**config.mk**
```make
export PLATFORM = ihp-sg13g2
export DESIGN_NAME = arb4_rr_ctrl
export DESIGN_NICKNAME = d
export VERILOG_FILES = /design/src/rtl/arb4_rr_ctrl.sv
export SDC_FILE = /design/constraint.sdc
export NUM_CORES = 1
export LEC_CHECK = 0
export BUFFER_PORTS_ARGS = -buffer_cell sg13g2_buf_4
export CAP_MARGIN = 5
export CELL_PAD_IN_SITES_DETAIL_PLACEMENT = 1
export CELL_PAD_IN_SITES_GLOBAL_PLACEMENT = 2
export CORE_MARGIN = 20
export CORE_UTILIZATION = 34
export DETAILED_ROUTE_END_ITERATION = 10
export MAX_ROUTING_LAYER = Metal4
export PLACE_DENSITY = 0.78
export SYNTH_ARGS = -nofsm -noshare
export SYNTH_HDL_FRONTEND = slang
export SYNTH_SLANG_ARGS = --single-unit
export TNS_END_PERCENT = 50
```
**constraint.sdc**
```tcl
create_clock -name clk -period 1.4 [get_ports clk]
set_clock_uncertainty 0.05 [all_clocks]
set_input_delay 0.07 -clock clk [delete_from_list [all_inputs] [get_ports clk]]
set_output_delay 0.07 -clock clk [all_outputs]
set_load 0.01 [all_outputs]
```
**src/rtl/arb4_rr_ctrl.sv**
```systemverilog
`default_nettype none
// ============================================================================
//  Module      : arb4_rr_ctrl
//  Description : Round-robin arbiter / packet sequencer for a shared 4:1
//                datapath mux. Owns the mux select, holds it for a whole
//                packet (or a MAX_BURST slice of it) and generates the
//                per-requester ready plus downstream valid/last.
//  Revision    : 1.0 - initial release
// ============================================================================
module arb4_rr_ctrl #(
    parameter int MAX_BURST = 16
) (
    input  logic       clk,
    input  logic       rst_n,
    input  logic [3:0] req_valid,
    input  logic [3:0] req_last,
    output logic [3:0] req_ready,
    output logic       out_valid,
    output logic       out_last,
    input  logic       out_ready,
    output logic [1:0] sel,
    output logic       busy
);

    // Beat counter is wide enough to hold the value MAX_BURST itself.
    localparam int                 CNT_W       = $clog2(MAX_BURST + 1);
    localparam logic [CNT_W-1:0]   C_MAX_BEATS = CNT_W'(MAX_BURST);

    typedef enum logic [0:0] {
        ST_IDLE  = 1'b0,
        ST_GRANT = 1'b1
    } state_t;

    state_t           state_q, state_d;
    logic [1:0]       sel_q,   sel_d;
    logic [1:0]       prio_q,  prio_d;
    logic [CNT_W-1:0] cnt_q,   cnt_d;

    // ------------------------------------------------------------------
    // Winner selection: requests rotated so that bit 0 is the requester
    // currently holding highest priority; the lowest set rotated bit wins.
    // ------------------------------------------------------------------
    logic [3:0] w_rot;
    logic [1:0] w_win_off;
    logic [1:0] w_winner;

    for (genvar k = 0; k < 4; k++) begin : g_rot
        assign w_rot[k] = req_valid[prio_q + 2'(k)];
    end

    // Priority-encode the rotated request vector (lowest index first).
    always_comb begin
        w_win_off = 2'd0;
        for (int k = 3; k >= 0; k--) begin
            if (w_rot[k]) begin
                w_win_off = 2'(k);
            end
        end
    end

    assign w_winner = prio_q + w_win_off;

    // ------------------------------------------------------------------
    // Beat accounting while granted.
    // ------------------------------------------------------------------
    logic             w_beat_acc;
    logic [CNT_W-1:0] w_cnt_inc;
    logic             w_burst_done;
    logic             w_rel_now;

    assign w_beat_acc   = (state_q == ST_GRANT) & req_valid[sel_q] & out_ready;
    assign w_cnt_inc    = (cnt_q == C_MAX_BEATS) ? cnt_q : (cnt_q + CNT_W'(1));
    // Forced release happens on the accept that brings the count to the limit;
    // it never touches out_last, the requester simply resumes on its next grant.
    assign w_burst_done = (w_cnt_inc == C_MAX_BEATS);
    assign w_rel_now    = w_beat_acc & (req_last[sel_q] | w_burst_done);

    // State register: synchronous active-low reset aborts any grant in flight.
    always_ff @(posedge clk) begin
        if (!rst_n) begin
            state_q <= ST_IDLE;
            sel_q   <= 2'd0;
            prio_q  <= 2'd0;
            cnt_q   <= '0;
        end else begin
            state_q <= state_d;
            sel_q   <= sel_d;
            prio_q  <= prio_d;
            cnt_q   <= cnt_d;
        end
    end

    // Next-state and handshake outputs; select only moves on IDLE->GRANT.
    always_comb begin
        state_d   = state_q;
        sel_d     = sel_q;
        prio_d    = prio_q;
        cnt_d     = cnt_q;
        req_ready = 4'b0000;
        out_valid = 1'b0;
        out_last  = 1'b0;
        busy      = 1'b0;

        case (state_q)
            ST_IDLE: begin
                if (|req_valid) begin
                    state_d = ST_GRANT;
                    sel_d   = w_winner;
                    cnt_d   = '0;
                end
            end

            ST_GRANT: begin
                busy             = 1'b1;
                out_valid        = req_valid[sel_q];
                out_last         = req_last[sel_q];
                req_ready[sel_q] = out_ready;
                if (w_beat_acc) begin
                    cnt_d = w_cnt_inc;
                    if (w_rel_now) begin
                        state_d = ST_IDLE;
                        prio_d  = sel_q + 2'd1;
                    end
                end
            end

            default: begin
                state_d = ST_IDLE;
            end
        endcase
    end

    assign sel = sel_q;

`ifndef SYNTHESIS
    // Simulation-only sanity properties on the mux select and ready vector.
    a_sel_known : assert property (@(posedge clk) disable iff (!rst_n) !$isunknown(sel));
    a_rdy_onehot: assert property (@(posedge clk) disable iff (!rst_n) $onehot0(req_ready));
`endif

endmodule
`default_nettype wire

```
==> results of run 1 <==
-- layer usage --
layer   part of all wire  GRT usage
Metal5                 0          -
Metal4            0.0018          0
Metal2              0.51     0.0989
Metal3              0.49     0.0669
-- worst paths after layout --
| path | endpoint | slack [ns] | cells past startpoint |
|---|---|---|---|
| setup reg to reg | cnt_q[2]$_SDFFE_PN0P_ | 0.26 | 5 |
| setup / recovery | cnt_q[2]$_SDFFE_PN0P_ | 0.26 | 5 |
| hold / removal | sel[1]$_SDFFE_PN0P_ | 0.01 | 3 |
| hold reg to reg | cnt_q[4]$_SDFFE_PN0P_ | 0.31 | 2 |
-- tightest hold or removal path, cell delays in order --
cell     delay, ns
buf_4         0.07
o21ai_1       0.04
a21oi_1       0.03
-- kinds of logic (layout without fill, tap and decap cells) --
| logic type | Yosys count | in the layout | synth area share |
|---|---|---|---|
| AOI/OAI and AO/OA | 20 | 20 | 0.143 |
| xor gates and xnor gates | 1 | 1 | 0.0106 |
| buffers and inverters | 9 | 32 | 0.110 |
| DFF | 10 | 10 | 0.357 |
| muxes | 4 | 4 | 0.0819 |
| other | 1 | 10 | 0.00528 |
| and+or+nand+nor | 45 | 45 | 0.293 |
-- cells in the mapped netlist --
cell type  instances
nand2_2            1
o21ai_1            6
dfrbpq_1          10
buf_2              1
xnor2_1            1
a21oi_2            1
nand2b_2           1
a221oi_1           1
nor3_2             1
nor2_1            15
nand2b_1           8
buf_8              1
nand4_1            2
and2_1             5
nor2_2             1
tiehi              1
nor4_1             1
or2_1              1
a22oi_1            2
mux2_1             2
a21oi_1           10
inv_1              5
mux4_1             2
nand2_1            2
nor2b_2            1
nor3_1             3
buf_16             2
nand3_1            3
-- through the flow --
stage	total power, W	worst slack [ns]	hold WS, ns	instance area, um2	std cells
global placement	0.000525	0.283	0.200	1630	119
detailed placement	0.000526	0.260	0.192	1630	119
global route	0.000649	0.163	0.0135	1650	122
floorplan	0.000483	0.310	0.107	1440	99
CTS	0.000629	0.236	0.0105	1650	122
finish	0.000622	0.255	0.0139	1650	122
-- registers in the layout (all words and copies together), names as in the netlist --
signal and cells:
cnt_q 5, prio_q 2, state_q 1, sel 2
-- power by group --
part,internal (W),switching (W)
Combinational,0.0000599,0.0000529
Clock,0.0000428,0.0000619
Sequential,0.000396,0.00000885
Total,0.000498,0.000124
-- cell type report --
class / count / area [um2] / share of cell area
clock buffer: 3 / 27.2 / 0.0164
tie: 10 / 72.6 / 0.0439
timing repair buffer: 24 / 312 / 0.189
inverter: 5 / 27.2 / 0.0164
multi-input combinational: 70 / 726 / 0.439
sequential: 10 / 490 / 0.296
==> out/metrics.cfg, run 1 <==
[die]
die_y_um=104
dieArea_um2=10700
pin_count=20
fp.coreArea_um2=3830
num_rows=16
start_util=0.358
taps=0
die_x_um=104

[sta]
tightest_slew_ns=0.209
finalSetupTns_ns=0
rsz0062_at_grt=no
period_needed_ns=1.14
drv_fanout=0
max_slew_margin=0.917
finalHoldViolations=0
slew_violations=0
max_freq_ghz=0.874
fin_crit_sh=0.818
setup_viol=0

[run]
drv_cap=0

[detailed_routing]
wl_metal3_um=1400
post_drt_wl_per_cell_um=23.4
wl_metal4_um=5
drtPass1Iterations=3
wl_um=2850
ant_nets=0
routed_via_density=5.61
num_vias=684
wl_metal2_um=1450
route.detailed.drc=0
drtIter0Drc=39

[pwr]
p_leak_nw=132
power_density_nw_per_um2=376
ir_drop_mv=2.26

[cells_and_area]
diodes=0
nNetsFinal=135
drive_gt1_frac=0.230
layout.cells.most_common=buf_4
synthToLayoutAreaGrowth_pct=20.5
nFillCells=290
mostFrequentLayoutCells=19 x buf_4, 15 x nor2_1, 10 x a21oi_1, 10 x dfrbpq_1, 10 x tiehi
final_util=0.432

[clocking]
cts_sinks=10
path_clk_slew_ns=0.06
post-cts-setup-buffers=0
clk_latency_ns=0.16
cts-resized-gates=0
cts_tree=built
htree_levels=1
cts_root_buffer=buf_2
postCtsHoldBufs=0
cts_made_buffers=3
cts_buffer_depth=2

[setup_path]
crit_path_end_kind=flop
arrival_ns=1.13
critPathTopFamily=multiplexers
required_ns=1.38
slowest_stage=mux4_1
path_cells=mux4_1 -> nor2b_2 -> nor2_2 -> o21ai_1 -> a21oi_1
crit_fanout=5
reg2reg_from=sel[0]$_SDFFE_PN0P_
slowest_delay_ns=0.29
startpoint_type=flop
cp_num_buf_inv=0
startpoint=sel[0]$_SDFFE_PN0P_
worstSetupPathType=reg2reg

[global_route]
grt_overflow=0
grt_max_degree=9
grt_usage=0.0565
grt_pass1_vias=793
antenna_found_initial=0
grt_pass1_wl_um=4770

[min_path]
holdCritPathClass=in2reg
worstHoldStart=rst_n

[yosys]
synth_area_leaders=dfrbpq_1 36%, nor2_1 7.9%, a21oi_1 6.6%
syn-cell-area_um2=1370
synth_top_area_share=0.357
ys_seq_area_frac=0.357
yosysTopAreaCell=dfrbpq_1
yosysUniqueCellTypes=28
avgSynthCellArea_um2=15.3
syn-instance-count=90
ys_ff_latch=10
yosysWarnings=1

[placement]
gp_congestion=0.656
port_buffers=19
hpwl_um=2350

[status]
outcome=completed

Power figures use the tool's default switching activity.
==> run 2, diff against run 1 <==
CORE_UTILIZATION = 31   (was 34)
PLACE_DENSITY = 0.74   (was 0.78)
clock period = 0.95 ns   (was 1.4 ns; I/O delays follow)
==> run 2 against run 1 <==
  * Sequential share of layout area shrank 3.4 points
  * Power grew 58%
  * Via count grew 8.3%
  * Combinational power grew 81%
  * Non-clock buffer count grew 19
  * Routed wire length grew 6.3%
  * Critical endpoint is now cnt_q[1]$_SDFFE_PN0P_
  * Cell area grew 14%
  * Register-to-register slack lost 0.38 ns
  * The flow now finishes with violations (setup timing)
==> out/metrics.cfg, run 2 (synthesized netlist as in run 1, its figures left out) <==
[die]
fp.coreArea_um2=4010  ; +4.5%
num_rows=16  ; unchanged
die_x_um=107  ; +2.9%
pin_count=20  ; unchanged
taps=0  ; unchanged
dieArea_um2=11400  ; +5.9%
start_util=0.343  ; -0.0156
die_y_um=107  ; +2.9%

[placement]
hpwl_um=2490  ; +6.0%
post-place-ws_ns=-0.101  ; -0.361 ns
dp_cells=132  ; +11%
port_buffers=19  ; unchanged
gp_congestion=0.638  ; -2.7%

[sta]
period_needed_ns=1.07  ; -0.0738 ns
max_slew_margin=0.938  ; +0.0217
rsz0062_at_grt=yes
fin_ws_ns=-0.121  ; -0.376 ns
setup_viol=12  ; +12
finalSetupTns_ns=-0.939  ; -0.939 ns
drv_fanout=0  ; unchanged
tightest_slew_ns=0.154  ; -0.0545 ns
slew_violations=0  ; unchanged
finalHoldViolations=0  ; unchanged
fin_crit_sh=1.13  ; +0.310
max_freq_ghz=0.934  ; +6.9%

[min_path]
holdCritPathClass=in2reg

[cells_and_area]
synthToLayoutAreaGrowth_pct=37.6
diodes=0  ; unchanged
nNetsFinal=154  ; +14%
layout.cells.most_common=buf_1
instances_no_fill=142  ; +16%
largest_reg_flops=5  ; unchanged
mostFrequentLayoutCells=21 x buf_1, 18 x buf_4, 13 x nor2_1
drive_gt1_frac=0.261  ; +0.0311
top_register=cnt_q

[clocking]
path_clk_slew_ns=0.07  ; about the same
cts_tree=built
cts_sinks=10  ; unchanged
cts_buffer_depth=2  ; unchanged
htree_levels=1  ; unchanged
cts_root_buffer=buf_2
clk_latency_ns=0.17  ; about the same
cts_made_buffers=3  ; unchanged

[detailed_routing]
routed_via_density=5.22  ; -6.9%
num_vias=741  ; +8.3%
drtIter0Drc=31  ; -21%
wl_metal2_um=1580  ; +9.1%
post_drt_wl_per_cell_um=21.4  ; -8.7%
drtPass1Iterations=4  ; +1
wl_um=3030  ; +6.3%
wl_metal4_um=9  ; +80%
wl_metal3_um=1450  ; +3.3%
ant_nets=0  ; unchanged
route.detailed.drc=0  ; unchanged

[global_route]
grt_usage=0.0576  ; +0.00111
grt_overflow=0  ; unchanged
grt_pass1_vias=806  ; +1.6%
antenna_found_initial=0  ; unchanged
grt_pass1_wl_um=5070  ; +6.3%
grt_max_degree=8  ; -1

[status]
violations=setup timing
outcome=finished, violations left

[setup_path]
startpoint_type=flop
crit_fanout=5  ; unchanged
required_ns=0.95  ; -0.43 ns
crit_path_end_kind=flop
arrival_ns=1.07  ; -0.06 ns
worstSetupPathType=reg2reg

[run]
drv_cap=0  ; unchanged

[pwr]
power_density_nw_per_um2=518  ; +38%
ir_drop_mv=2.69  ; +19%
p_leak_nw=128  ; -3.7%

## run 2: repair_timing
action | in CTS | in global routing
endpoints found under the hold margin | 1 | 0
setup endpoints to repair | 13 | 14
hold buffers | 1 | 0
setup buffers | 5 | 1
gates resized for setup | 3 | 7
pin swaps | 6 | 6
## run 2: critical path: stages (launching register included)
cell and delay (ns):
dfrbpq_2 0.24, mux4_1 0.26, nor2b_2 0.12, nor2_2 0.12, a21oi_1 0.09, nor2_1 0.07
## run 2: where the power goes
part	switching [W]	internal, W
combinational	0.0000869	0.000117
sequential	0.0000132	0.000585
clock	0.000102	0.0000749
## run 2: final timing paths
path / to / cells after the start / from / slack [ns]
hold / removal: sel[1]$_SDFFE_PN0P_ / 4 / req_valid[1] / 0.07
setup / recovery: cnt_q[1]$_SDFFE_PN0P_ / 5 / sel[0]$_SDFFE_PN0P_ / -0.12
setup reg to reg: cnt_q[1]$_SDFFE_PN0P_ / 5 / sel[0]$_SDFFE_PN0P_ / -0.12
hold reg to reg: sel[1]$_SDFFE_PN0P_ / 2 / state_q$_SDFF_PN0_ / 0.34
## run 2: through the flow
step                hold WS, ns   util  power [W]  area (um2)
global route             0.0620  0.472    0.00103        1890
global placement          0.181  0.431   0.000785        1730
CTS                      0.0560  0.461   0.000975        1850
floorplan                0.0846      -   0.000713        1440
finish                   0.0651  0.472   0.000980        1890
detailed placement        0.169  0.431   0.000786        1730
## run 2: area by class of cell
class | instances | area [um2]
Multi-Input combinational cell | 70 | 744
Sequential cell | 10 | 495
Fill cell | 308 | 2120
Timing Repair Buffer | 43 | 517
Clock buffer | 4 | 34.5
Tie cell | 10 | 72.6
Inverter | 5 | 27.2
## run 2: routing by layer
metal / share of wire / GRT usage
Metal5: 0 / -
Metal4: 0.0030 / 0
Metal3: 0.48 / 0.0672
Metal2: 0.52 / 0.102
